==> src/rtl/div_share_pkg.sv <==
`default_nettype none
// ============================================================================
//  Package     : div_share_pkg
//  Description : Shared definitions for the shared-divider sequencer: FSM
//                state encoding, requester-index width helper and the value
//                returned for a divide-by-zero.
//  Revision    : 1.0 - initial release
// ============================================================================
package div_share_pkg;

  // Sequencer states; kept as plain constants so older flows read them too.
  typedef logic [1:0] state_t;
  localparam state_t ST_IDLE = 2'd0;
  localparam state_t ST_RUN  = 2'd1;
  localparam state_t ST_ZERO = 2'd2;
  localparam state_t ST_GAP  = 2'd3;

  // Widest operand the sequencer supports; the divide-by-zero value is
  // sliced down to DATA_W by the user.
  localparam int MAX_DATA_W = 64;

  // Quotient reported when the divisor is zero (all ones).
  localparam logic [MAX_DATA_W-1:0] DBZ_RESULT = '1;

  // Width of a requester index; at least one bit even for two requesters.
  function automatic int id_width(input int n);
    return (n <= 2) ? 1 : $clog2(n);
  endfunction

endpackage : div_share_pkg
`default_nettype wire

==> src/rtl/div_share_ctrl_rr_arbiter.sv <==
`default_nettype none
// ============================================================================
//  Module      : rr_arbiter
//  Description : Combinational round-robin pick. Returns the first asserted
//                request found searching upward from (ptr+1) mod N_REQ,
//                wrapping around, together with a valid flag.
//  Revision    : 1.0 - initial release
// ============================================================================
module rr_arbiter
  import div_share_pkg::*;
#(
  parameter int N_REQ = 3,
  parameter int ID_W  = 2
) (
  input  logic [N_REQ-1:0] i_req,
  input  logic [ID_W-1:0]  i_ptr,
  output logic [ID_W-1:0]  o_grant,
  output logic             o_valid
);

  // Walk the ring from farthest to nearest so the nearest hit after the
  // pointer is the one left standing; no early exit needed.
  always_comb begin
    o_valid = 1'b0;
    o_grant = '0;
    for (int k = N_REQ; k >= 1; k--) begin
      if (i_req[(int'(i_ptr) + k) % N_REQ]) begin
        o_valid = 1'b1;
        o_grant = ID_W'((int'(i_ptr) + k) % N_REQ);
      end
    end
  end

endmodule : rr_arbiter
`default_nettype wire

==> src/rtl/div_share_ctrl.sv <==
`default_nettype none
// ============================================================================
//  Module      : div_share_ctrl
//  Description : Round-robin sequencer sharing one sequential divider among
//                N_REQ requesters. Latches the granted operands, holds the
//                divider start high for a fixed latency (the divider gives no
//                completion flag), captures the quotient and returns it with
//                a one-cycle done pulse. Zero divisors bypass the divider.
//  Revision    : 1.0 - initial release
// ============================================================================
module div_share_ctrl
  import div_share_pkg::*;
#(
  parameter int N_REQ       = 3,
  parameter int DATA_W      = 32,
  parameter int DIV_LATENCY = 36
) (
  input  logic                        clk,
  input  logic                        rst_n,
  input  logic [N_REQ-1:0]            req,
  input  logic [N_REQ*DATA_W-1:0]     dividend_in,
  input  logic [N_REQ*DATA_W-1:0]     divisor_in,
  output logic [N_REQ-1:0]            done,
  output logic [DATA_W-1:0]           result,
  output logic [id_width(N_REQ)-1:0]  result_id,
  output logic                        dbz,
  output logic                        busy,
  output logic                        div_start,
  output logic [DATA_W-1:0]           div_dividend,
  output logic [DATA_W-1:0]           div_divisor,
  input  logic [DATA_W-1:0]           div_quotient
);

  localparam int ID_W  = id_width(N_REQ);
  localparam int CNT_W = $clog2(DIV_LATENCY + 1);

  localparam logic [CNT_W-1:0] c_cnt_load = CNT_W'(DIV_LATENCY);
  // Pointer starts on the last requester so requester 0 wins first.
  localparam logic [ID_W-1:0]  c_ptr_init = ID_W'(N_REQ - 1);

  // --------------------------------------------------------------------------
  // State
  // --------------------------------------------------------------------------
  state_t                r_state;
  logic [CNT_W-1:0]      r_cnt;
  // Last granted requester; doubles as the round-robin pointer and as the
  // id of the operation in flight.
  logic [ID_W-1:0]       r_ptr;
  logic [N_REQ-1:0]      r_done;
  logic [DATA_W-1:0]     r_result;
  logic [ID_W-1:0]       r_result_id;
  logic                  r_dbz;
  logic                  r_busy;
  logic                  r_div_start;
  logic [DATA_W-1:0]     r_div_dividend;
  logic [DATA_W-1:0]     r_div_divisor;

  logic [ID_W-1:0]       w_pick;
  logic                  w_pick_vld;
  logic [DATA_W-1:0]     w_sel_dividend;
  logic [DATA_W-1:0]     w_sel_divisor;

  // --------------------------------------------------------------------------
  // Arbitration and operand selection
  // --------------------------------------------------------------------------
  rr_arbiter #(
    .N_REQ (N_REQ),
    .ID_W  (ID_W)
  ) u_arb (
    .i_req   (req),
    .i_ptr   (r_ptr),
    .o_grant (w_pick),
    .o_valid (w_pick_vld)
  );

  assign w_sel_dividend = dividend_in[int'(w_pick)*DATA_W +: DATA_W];
  assign w_sel_divisor  = divisor_in [int'(w_pick)*DATA_W +: DATA_W];

  // --------------------------------------------------------------------------
  // Sequencer: grant, run the divider for a fixed latency, return the result.
  // --------------------------------------------------------------------------
  always_ff @(posedge clk or negedge rst_n) begin
    if (!rst_n) begin
      r_state        <= ST_IDLE;
      r_cnt          <= '0;
      r_ptr          <= c_ptr_init;
      r_done         <= '0;
      r_result       <= '0;
      r_result_id    <= '0;
      r_dbz          <= 1'b0;
      r_busy         <= 1'b0;
      r_div_start    <= 1'b0;
      r_div_dividend <= '0;
      r_div_divisor  <= '0;
    end else begin
      // done is a single-cycle pulse unless a completion re-arms it below.
      r_done <= '0;
      case (r_state)
        ST_IDLE: begin
          if (w_pick_vld) begin
            // Operands are frozen here; later input changes are ignored.
            r_div_dividend <= w_sel_dividend;
            r_div_divisor  <= w_sel_divisor;
            r_ptr          <= w_pick;
            r_busy         <= 1'b1;
            if (w_sel_divisor == '0) begin
              r_state <= ST_ZERO;
            end else begin
              r_state     <= ST_RUN;
              r_div_start <= 1'b1;
              r_cnt       <= c_cnt_load;
            end
          end
        end

        ST_RUN: begin
          if (r_cnt == '0) begin
            r_result    <= div_quotient;
            r_result_id <= r_ptr;
            r_dbz       <= 1'b0;
            r_done      <= N_REQ'(1) << r_ptr;
            r_div_start <= 1'b0;
            r_state     <= ST_GAP;
          end else begin
            r_cnt <= r_cnt - 1'b1;
          end
        end

        ST_ZERO: begin
          r_result    <= DBZ_RESULT[DATA_W-1:0];
          r_result_id <= r_ptr;
          r_dbz       <= 1'b1;
          r_done      <= N_REQ'(1) << r_ptr;
          r_state     <= ST_GAP;
        end

        ST_GAP: begin
          // One idle cycle with start low so the divider sees a clean
          // rising edge on the next operation.
          r_state <= ST_IDLE;
          r_busy  <= 1'b0;
        end

        default: begin
          r_state     <= ST_IDLE;
          r_busy      <= 1'b0;
          r_div_start <= 1'b0;
        end
      endcase
    end
  end

  // --------------------------------------------------------------------------
  // Outputs (all registered)
  // --------------------------------------------------------------------------
  assign done         = r_done;
  assign result       = r_result;
  assign result_id    = r_result_id;
  assign dbz          = r_dbz;
  assign busy         = r_busy;
  assign div_start    = r_div_start;
  assign div_dividend = r_div_dividend;
  assign div_divisor  = r_div_divisor;

endmodule : div_share_ctrl
`default_nettype wire

==> config.mk <==
export PLATFORM = ihp-sg13g2
export DESIGN_NAME = div_share_ctrl
export DESIGN_NICKNAME = d
export VERILOG_FILES = /design/src/rtl/div_share_pkg.sv /design/src/rtl/div_share_ctrl_rr_arbiter.sv /design/src/rtl/div_share_ctrl.sv
export SDC_FILE = /design/constraint.sdc
export NUM_CORES = 1
export LEC_CHECK = 0
export BUFFER_PORTS_ARGS = -buffer_cell sg13g2_buf_2
export CORE_MARGIN = 22
export CORE_UTILIZATION = 43
export DETAILED_ROUTE_END_ITERATION = 8
export PLACE_DENSITY = 0.8
export SYNTH_ARGS = -nofsm -noshare
export SYNTH_HDL_FRONTEND = slang
export SYNTH_HIERARCHICAL = 1
export SYNTH_SLANG_ARGS = --single-unit
==> constraint.sdc <==
create_clock -name clk -period 1.77 [get_ports clk]
set_clock_uncertainty 0.15 [all_clocks]
set_input_delay 0.354 -clock clk [delete_from_list [all_inputs] [get_ports clk]]
set_output_delay 0.354 -clock clk [all_outputs]
set_load 0.01 [all_outputs]
==> impl_results.md, run 1 <==
* Status: complete, but fails checks
* Failing checks: fanout limit, setup timing
* Gp weighted congestion at 0.6438
* Syn nets at 837
* Critical Path, Cell by Cell: nor2b_1, a22oi_1, and2_2, buf_16, buf_16, mux2_1, a22oi_1, nand4_1, nor4_2, and3_2, a221oi_1
* Metal2 Routed Length at 17060 microns
* Root Driver: buf_8
* Most frequent standard cell in the layout excluding fill and tap cells: buf_2
* # DRC at 0
* Min Tclk post-route at 1.875 ns
* Gr busiest metal: Metal2
* Max-fanout violation count at 1
* Worst min-delay path class: input port to flip-flop
* Required @ worst endpoint at 1.84 ns
* Number of global-route vias before repair at 6390
* Maxcap violations at 0
* TritonCTS Buffers at 49
* GRT overflow at 0
* DP HPWL at 26570 microns
* Final instance area at 16330 sq um
* Fraction of layout cells with a size suffix above 1 at 39.42%
* Gr usage total at 10.37%
* Crit-path slowest cell: and3_2
* Post-synth top area share at 52.37%
* Placed cell area at 14360 sq um
* Metal4 GRT Util at 0.1450%
* Area contributors post-synth: dfrbpq_1 52%, mux2_1 11%, a22oi_1 6.9%
* Worst Setup Start Kind: flip-flop
* Initial DRC Count at 346
* Cells after synthesis at 608
* Vias per inst at 5.614
* Tightest Pin Transition at 0.3335 ns
* Placed Cells incl. Taps at 1023
* Crit Path Class: flip-flop to flip-flop
* Wire length on Metal3 at 14770 microns
* Crit path arrival time at 1.95 ns
* Slew Viols, Final at 0
* Register area share after synthesis at 52.37%
* Post-Route WL at 32560 microns
* Most frequent cells in the layout: 346 x buf_2, 112 x dfrbpq_1, 112 x buf_1, 71 x nor2_1, 69 x a21oi_1
* Syn. warnings at 4
* # rows at 41
* CTS tree: done
* Core Box Area at 24330 sq um
* # port buffers at 332
* Area Growth Syn to Fin at 53.12%
* Largest area contributor in the netlist: dfrbpq_1
* Final instance count without filler cells at 1106
* Initial Utilization at 43.85%
* Post-synth cell types at 26
* Metal4 WL at 726 microns
* Post-route clock period utilization at 105.9%
* Die area at 40600 sq um
* First-pass GRT wire length at 46370 microns
* DRT antenna net count at 0
* Crit path buf inv count at 2
* Antenna violations before repair at 0
* Pin count of the biggest net entering global routing at 17
* Peak VDD IR at 21630 uV
* Synth Area per Inst at 17.54 sq um
* Worst skew pair latency at 0.36 ns
* PwrDens at 818.1 nW/um^2
* WL/cell at 29.44 microns
* Clk buf depth at 3
* Die W at 201.5 microns
* Max Freq at 533.4 MHz
* Vias at 6209
* GRT Metal2 Usage at 25.45%
* Clock sinks at 114
* Number of diodes at 0
* Filler cells at 1145
* Worst path top cell family by delay: simple AND/OR/NAND/NOR gates
* H-tree depth at 5
* Post-route setup slack at -0.1049 ns
* Endpoint class of the critical path: flip-flop
* Final setup violation count at 10
* Well Taps at 0
* RSZ-0062 raised after global routing: true
* Leakage at 0.6518 uW
* CP peak stage delay at 0.21 ns
* Crit Path Max Fanout at 8
* Vert. Die Dim at 201.5 microns
* # nets final at 1323
* Yosys reg bits at 114
* Count of final hold-check violations at 0
* Pre-Repair DR Iteration Count at 4
* Relative slew slack at 86.70%
* Mapped cell area at 10670 sq um
* GRT Metal3 Usage at 16.86%
* IO Pins at 333
* Clk slew on worst S/H paths at 0.02 ns
[per-stage QoR]
stage          total power (uW)  setup TNS, ns  hold WS, ns  setup WS [ns]  util [%]
5_1_grt                   14010         -1.716     0.002614        -0.1738     67.14
6_report                  13360        -0.8349      0.02633        -0.1049     67.14
2_1_floorplan              7540        -0.8792       0.1107        -0.1153         -
3_5_place_dp               9410         -12.29       0.1423        -0.4425     59.05
3_3_place_gp               9319         -9.654       0.1415        -0.3784     59.05
4_1_cts                   13320        -0.6582     0.002309       -0.09821     66.53
[report_power, final]
part           internal [uW]  switching [uW]  total (uW)
clock network           2700            1030        3730
registers               5210             426        5630
logic                   2010            1990        4000
total                   9910            3450       13400
[timing repair]
action	CTS	global route
resized for setup	19	16
pin swaps	22	13
endpoints found under the setup margin	25	26
hold buffers	1	1
endpoints found under the hold margin	1	1
setup buffers	12	7
[layer usage]
metal / vias up / part of all wire (%)
Metal5: - / 0
Metal4: 0 / 2.2
Metal3: 116 / 45
Metal2: 2852 / 52
Metal1: 3241 / -
[flip-flops by register name (all words and copies together), names as in the netlist]
name,count
busy,1
dbz,1
div_dividend,32
div_divisor,32
div_start,1
done,3
r_cnt,6
r_ptr,2
r_state,2
result,32
result_id,2
[tightest hold or removal path: cells and delay by family]
| kind | cells | cell delay [ns] |
|---|---|---|
| AOI/OAI and AO/OA | 1 | 0.06 |
| buffers and inverters | 2 | 0.09 |
[final timing paths]
kind                             startpoint                to  slack [ns]  cells past startpoint
max in group asynchronous             rst_n   div_divisor[17]        0.86                      3
min in group asynchronous             rst_n  div_dividend[14]        0.21                      2
hold reg to reg             div_dividend[0]   div_dividend[0]        0.15                      2
setup reg to reg                   r_ptr[0]         div_start       -0.10                     11
hold / removal             div_quotient[30]        result[30]        0.03                      3
setup / recovery                   r_ptr[0]         div_start       -0.10                     11
[logic make-up (layout without fill, tap and decap cells)]
logic type / count (synthesis) / count (layout) / synth area share, %
buf+inv: 77 / 575 / 6.652
flops: 114 / 114 / 52.37
mux: 66 / 66 / 11.23
simple gates: 169 / 169 / 12.98
compound gates: 182 / 182 / 16.77
[cell type report]
cell class              count  area (sq um)  share of cell area (%)
flip-flops and latches    114          5588                   34.21
repair buffers            487          4630                   28.35
multi-input cells         417          4391                   26.88
clock buffers              49          1504                   9.209
inverters                  25         143.3                  0.8776
clock inverters            14         76.20                  0.4666
[cell usage after synthesis]
cell	instances
dfrbpq_1	114
nor2_1	72
a21oi_1	70
a22oi_1	68
mux2_1	66
nand2_1	43
o21ai_1	40
buf_1	31
inv_1	25
nand3_1	22
buf_2	10
nand4_1	7
buf_4	5
nor2b_1	5
and2_1	4
buf_8	4
nand2b_1	4
a21o_1	3
and3_1	3
nor3_1	3
buf_16	2
nor4_2	2
or2_1	2
a221oi_1	1
and3_2	1
nor3_2	1
(Power assumes the default switching activity.)
==> inputs of run 2 (changes only) <==
--- a/config.mk
+++ b/config.mk
@@ -5,11 +5,13 @@
 export SDC_FILE = /design/constraint.sdc
 export NUM_CORES = 1
 export LEC_CHECK = 0
+export ABC_AREA = 1
 export BUFFER_PORTS_ARGS = -buffer_cell sg13g2_buf_2
 export CORE_MARGIN = 22
-export CORE_UTILIZATION = 43
+export CORE_UTILIZATION = 44
 export DETAILED_ROUTE_END_ITERATION = 8
 export PLACE_DENSITY = 0.8
+export REMOVE_ABC_BUFFERS = 1
 export SYNTH_ARGS = -nofsm -noshare
 export SYNTH_HDL_FRONTEND = slang
 export SYNTH_HIERARCHICAL = 1
==> run 2 against run 1 <==
The flow still finishes with violations (fanout limit, setup timing). First-iteration DRC count rose by 24%. Hold slack improved by 0.0025 ns. Via count is 15% higher. Non-clock buffer count grew 34. Sequential share of layout area decreased by 2.9 points. Flip-flop and latch count stayed put. Power increased by 18%. Fmax decreased by 7.0%. Global-route usage up 0.83 points. Clock-buffer cell count unchanged. Utilization up 2.1 points. Critical path type unchanged. Critical endpoint is now r_cnt[1]. Largest cell class unchanged.
==> impl_results.md, run 2 <==
* Status: complete, but fails checks
* Failing checks: fanout limit, setup timing
* Hold EP: result[13]
* Post-synthesis xor/xnor area fraction at 0.1245%
* Top post-synthesis cells by count: 114 x dfrbpq_1, 101 x o21ai_1, 85 x inv_1
* H-tree depth at 5
* Endpoint class of the critical path: flip-flop
* PwrDens at 881.9 nW/um^2
* Post-synth cell types at 31
* GRT overflow at 0
* Mapped cell area at 11660 sq um
* # port buffers at 332
* Pre-Repair DR Iteration Count at 4
* Antenna violations before repair at 0
* Fin Setup TNS at -2.056 ns
* Min Tclk post-route at 2.017 ns
* R2r setup slk at -0.25 ns
* Relative slew slack at 86.75%
* WL/cell at 28.51 microns
* TritonCTS Buffers at 49
* CTS tree: done
* # DRC at 0
* Yosys reg bits at 114
* Initial DRC Count at 428
* Filler cells at 1204
* Compound-cell area share of the yosys netlist at 17.79%
* Internal power at 10880 uW
* R2r endpoint: r_cnt[1]
* Required @ worst endpoint at 1.85 ns
* Root Driver: buf_8
* Count of final hold-check violations at 0
* Die area at 42760 sq um
* Clock power frac at 24.0%
* Post-route setup slack at -0.2466 ns
* Area contributors post-synth: dfrbpq_1 48%, o21ai_1 7.9%, nand2b_1 6.5%
* Wire length on Metal3 at 17130 microns
* Maxcap violations at 0
* Crit Path Max Fanout at 8
* Leakage at 0.6628 uW
* Max Freq at 495.9 MHz
* Most frequent standard cell in the layout excluding fill and tap cells: buf_2
* Initial Utilization at 45.27%
* Post-Route WL at 37540 microns
* DRT antenna net count at 0
* Simple-Gate Fraction of Synth Area at 22.33%
* DP HPWL at 29440 microns
* Max-fanout violation count at 1
* Gp weighted congestion at 0.6279
* Top-count cell post-synth: dfrbpq_1
* Most frequent cells in the layout: 354 x buf_2, 120 x buf_1, 112 x dfrbpq_1, 101 x o21ai_1, 98 x inv_1
* Vert. Die Dim at 206.8 microns
* Min-delay src: div_quotient[13]
* Post-route clock period utilization at 113.9%
* Hold path cells at 3
* Peak VDD IR at 19490 uV
* RSZ-0062 raised after global routing: true
* Clk slew on worst S/H paths at 0.02 ns
* Register area share after synthesis at 47.90%
* Clk buf depth at 3
* Slew Viols, Final at 0
* Seq pwr share at 34.9%
* Fraction of layout cells with a size suffix above 1 at 40.09%
* Well Taps at 0
* Core Box Area at 25760 sq um
* Gr usage total at 11.20%
* Final setup violation count at 10
* Number of global-route vias before repair at 7225
* Pin count of the biggest net entering global routing at 17
* Post-synth top area share at 47.90%
* IO Pins at 333
* Logic gate share of total power at 41.1%
* Crit Path Class: flip-flop to flip-flop
* Largest area contributor in the netlist: dfrbpq_1
* # rows at 42
* Metal4 WL at 1615 microns
* Worst min-delay path class: input port to flip-flop
* Area Growth Syn to Fin at 52.93%
* Cells after synthesis at 783
* Syn. warnings at 4
* First-pass GRT wire length at 53130 microns
* Tot Pwr at 15730 uW
* Vias per inst at 5.403
* Main synth FF type: dfrbpq_1
* Worst skew pair latency at 0.36 ns
* Number of diodes at 0
* Largest family of logic cells by synthesized area: simple AND/OR/NAND/NOR gates
* Post-synthesis mux area share at 2.179%
* Worst Setup Start Kind: flip-flop
* Synth Area per Inst at 14.89 sq um
* Metal2 Routed Length at 18790 microns
* R2R cell count at 23
* Vias at 7116
* Switching share of power at 30.84%
* Switching power at 4850 uW
* Tightest Pin Transition at 0.3323 ns
* RR Startpoint: r_ptr[1]
* Die W at 206.8 microns
* Clock sinks at 114
* Crit path arrival time at 2.09 ns
* # nets final at 1534
[run 2: cell count changes after synthesis, moves of 5 or more]
cell	delta
a21oi_1	-13
a21oi_2	+19
a22oi_1	-39
buf_1	-5
inv_1	+60
inv_2	+5
mux2_1	-52
nand2_1	+10
nand2_2	+16
nand2b_1	+80
nand4_1	-6
nor2_2	+10
nor2b_1	+35
o21ai_1	+61
[run 2: how the worst max path moves through the flow]
stage | from | end | slack (ns) | depth (start not counted)
after detailed placement | req[0] | r_cnt[4] | -0.39 | 21
final | r_ptr[1] | r_cnt[1] | -0.25 | 23
after global placement | req[0] | r_cnt[4] | -0.35 | 21
after global routing | r_ptr[1] | r_cnt[3] | -0.35 | 24
after floorplan | req[2] | div_dividend[30] | -1.83 | 6
after CTS | r_ptr[1] | r_cnt[1] | -0.21 | 23
[run 2: cells by family after synthesis]
family                 Yosys count
XOR/XNOR                         1
flip-flops                     114
buffers and inverters          142
AO/OA/AOI/OAI                  210
AND/OR/NAND/NOR                302
multiplexers                    14
[run 2: final cells by class]
cell class,count,area [sq um],area share (%)
multi-input cells,527,5053,28.33
flip-flops and latches,114,5588,31.34
repair buffers,521,5071,28.44
inverters,92,540.7,3.032
clock buffers,49,1504,8.434
clock inverters,14,76.20,0.4273
[run 2: per-layer routing]
layer   track usage, %  vias to the layer above  share of wire (%)
Metal2           26.99                     3210                 50
Metal1               -                     3692                  -
Metal5               0                        -             0.0027
Metal3           18.39                      212                 46
Metal4          0.4071                        2                4.3
[run 2: timing repair]
item,in CTS,in global routing
hold buffers,2,9
gates resized for setup,44,31
endpoints found under the hold margin,2,9
endpoints found under the setup margin,31,41
pin swaps,13,21
setup buffers,21,14
[run 2: power by group through the flow]
stage	Clock [uW]	Combinational [uW]	Sequential [uW]
CTS	3800	6210	5490
global placement	0	5600	5450
floorplan	0	2740	5640
detailed placement	0	5720	5480
global route	3950	7050	5580
finish	3770	6460	5490
[run 2: through the flow]
step           util (%)  instance area [sq um]  hold slack (ns)  std cells  worst slack (ns)
2_1_floorplan         -                  11060           0.1142        733            -1.828
5_1_grt           69.24                  17830         0.007747       1317           -0.3479
4_1_cts           68.05                  17530        0.0006541       1302           -0.2055
6_report          69.24                  17830          0.02879       1317           -0.2466
3_5_place_dp      60.13                  15490           0.1261       1216           -0.3899
3_3_place_gp      60.13                  15490           0.1172       1216           -0.3535
[run 2: critical path, cell delays in order, from the launching register on]
cell      delay, ns
dfrbpq_2       0.19
inv_4          0.04
xnor2_1        0.10
nand2_2        0.05
nand2_2        0.06
nor2b_2        0.07
nand2_2        0.06
nand2_2        0.05
buf_8          0.10
inv_8          0.03
nand2_2        0.05
buf_8          0.09
buf_8          0.08
nor2b_1        0.04
a21oi_2        0.08
nand2_2        0.06
nor2_2         0.06
nand2_2        0.05
nor2b_2        0.07
nand3_1        0.09
buf_4          0.10
nand2_2        0.09
nand2_2        0.07
o21ai_1        0.05
==> inputs of run 3 (changes only) <==
--- a/config.mk
+++ b/config.mk
@@ -5,10 +5,9 @@
 export SDC_FILE = /design/constraint.sdc
 export NUM_CORES = 1
 export LEC_CHECK = 0
-export ABC_AREA = 1
 export BUFFER_PORTS_ARGS = -buffer_cell sg13g2_buf_2
 export CORE_MARGIN = 22
-export CORE_UTILIZATION = 44
+export CORE_UTILIZATION = 43
 export DETAILED_ROUTE_END_ITERATION = 8
 export PLACE_DENSITY = 0.8
 export REMOVE_ABC_BUFFERS = 1
==> run 3 against run 2 <==
The run still ends with fanout limit, setup timing unresolved. Hold slack worse by 0.0041 ns. Setup slack better by 0.093 ns. Power is 16% lower. Clock power hardly changed. Utilization is 3.2 points lower. Sequential share of layout area is 3.5 points higher. Flip-flop and latch count stayed put. Clock-buffer cell count stayed put. Critical path depth is 11 lower. Sequential power is 3% higher. Critical endpoint is now r_cnt[3]. Largest power group is now sequential cells.
==> impl_results.md, run 3 (synthesis results as in run 1) <==
* Core Box Area at 24330 sq um
* Hold EP: result[1]
* Vias per inst at 5.554
* Crit Path Class: flip-flop to flip-flop
* Wire length on Metal3 at 14110 microns
* Post-route setup slack at -0.1532 ns
* Vias at 6104
* Die W at 201.5 microns
* RR Startpoint: r_ptr[0]
* Number of global-route vias before repair at 6388
* First-pass GRT wire length at 45490 microns
* Crit Path Max Fanout at 8
* Crit path arrival time at 2.00 ns
* Failing checks: fanout limit, setup timing
* Critical Path, Cell by Cell: nor2b_1, a22oi_1, and2_2, buf_8, buf_2, mux2_1, a22oi_1, nand4_1, nor3_2, nand3_1, buf_4, a22oi_1
* CP peak stage delay at 0.19 ns
* IO Pins at 333
* CTS tree: done
* # rows at 41
* Post-Route WL at 31700 microns
* Count of final hold-check violations at 0
* Pin count of the biggest net entering global routing at 17
* Number of diodes at 0
* Clock sinks at 114
* Fraction of layout cells with a size suffix above 1 at 38.94%
* Well Taps at 0
* Slew Viols, Final at 0
* Gp weighted congestion at 0.6409
* Hold Slack at 0.02471 ns
* Initial DRC Count at 257
* Vert. Die Dim at 201.5 microns
* Peak VDD IR at 11200 uV
* DP HPWL at 25880 microns
* TritonCTS Buffers at 49
* RSZ-0062 raised after global routing: true
* Most frequent standard cell in the layout excluding fill and tap cells: buf_2
* Gr usage total at 10.22%
* Relative slew slack at 90.12%
* GRT overflow at 0
* Pre-Repair DR Iteration Count at 5
* Max-fanout violation count at 1
* Required @ worst endpoint at 1.85 ns
* Maxcap violations at 0
* DRT antenna net count at 0
* Root Driver: buf_8
* # DRC at 0
* CP most frequent cell: a22oi_1
* Status: complete, but fails checks
* WL/cell at 28.85 microns
* R2r endpoint: r_cnt[3]
* R2r setup slk at -0.15 ns
* Metal2 Routed Length at 16640 microns
* PwrDens at 821.1 nW/um^2
* Clk buf depth at 3
* Endpoint class of the critical path: flip-flop
* Leakage at 0.6611 uW
* Metal4 WL at 957 microns
* Post-route clock period utilization at 108.7%
* Clk slew on worst S/H paths at 0.03 ns
* Die area at 40600 sq um
* Post-Route Utilization at 66.02%
* # nets final at 1316
* # port buffers at 332
* Crit-path slowest cell: dfrbpq_2
* Final setup violation count at 9
* Worst skew pair latency at 0.36 ns
* R2R cell count at 12
* Hold path cells at 3
* H-tree depth at 5
* Worst min-delay path class: input port to flip-flop
* Max Freq at 520.0 MHz
* Initial Utilization at 43.85%
* Tightest Pin Transition at 0.2478 ns
* Most frequent cells in the layout: 349 x buf_2, 113 x dfrbpq_1, 111 x buf_1, 71 x nor2_1, 70 x a21oi_1
* Area Growth Syn to Fin at 50.55%
* Min-delay src: div_quotient[1]
* Worst Setup Start Kind: flip-flop
* Antenna violations before repair at 0
* Min Tclk post-route at 1.923 ns
run 3: cell types whose count changed in the layout (fill, tap and decap cells not counted), moves of 33 or more:
| cell | delta |
|---|---|
| inv_1 | -61 |
| nand2_2 | -33 |
| nand2b_1 | -80 |
| a22oi_1 | +39 |
| nor2b_1 | -34 |
| mux2_1 | +52 |
| o21ai_1 | -61 |
run 3: how the worst max path moves through the flow:
stage	endpoint	depth (start not counted)	from	slack, ns
floorplan	div_start	9	req[0]	-2.20
global placement	r_state[1]	13	req[0]	-0.44
detailed placement	r_state[1]	13	req[0]	-0.47
CTS	r_state[1]	11	r_ptr[0]	-0.17
global route	r_cnt[0]	13	r_ptr[0]	-0.32
finish	r_cnt[3]	12	r_ptr[0]	-0.15
run 3: critical path: cells and delay by family, from the launching register on:
family | cells | cell delay, ns
buffers and inverters | 3 | 0.33
muxes | 1 | 0.19
DFF | 1 | 0.19
AOI/OAI and AO/OA | 3 | 0.29
and+or+nand+nor | 5 | 0.65
run 3: area by class of cell:
class	count	area [sq um]
Fill cell	1168	8266
Sequential cell	114	5587
Multi-Input combinational cell	417	4385
Timing Repair Buffer	480	4367
Clock buffer	49	1504
Inverter	25	139.7
Clock inverter	14	76.20
run 3: report_power, final:
part | switching (uW) | internal [uW]
combinational | 1930 | 1870
clock | 1050 | 2700
sequential | 428 | 5210
total | 3410 | 9780
run 3: repair_timing:
item,in CTS,in global routing
hold buffers,1,0
pin swaps,8,11
hold endpoints to repair,1,0
gates cloned,0,0
endpoints found under the setup margin,16,27
setup buffers,1,1
resized for setup,7,7
run 3: routing by layer:
metal   global-route usage (%)  share of wire (%)  vias to the layer above
Metal1                       -                  -                     3228
Metal2                   25.57                 52                     2737
Metal3                   16.10                 44                      139
Metal4                  0.3011                3.0                        0
Metal5                       0                  0                        -
run 3: per-stage QoR:
| stage | setup TNS (ns) | instance area [sq um] | std cells | setup WS, ns | power [uW] |
|---|---|---|---|---|---|
| global placement | -8.920 | 14400 | 1033 | -0.4415 | 9298 |
| CTS | -1.309 | 16030 | 1098 | -0.1693 | 13240 |
| floorplan | -144.57 | 10090 | 556 | -2.197 | 7462 |
| finish | -1.192 | 16060 | 1099 | -0.1532 | 13190 |
| global route | -2.566 | 16060 | 1099 | -0.3163 | 13820 |
| detailed placement | -10.14 | 14400 | 1033 | -0.4679 | 9394 |
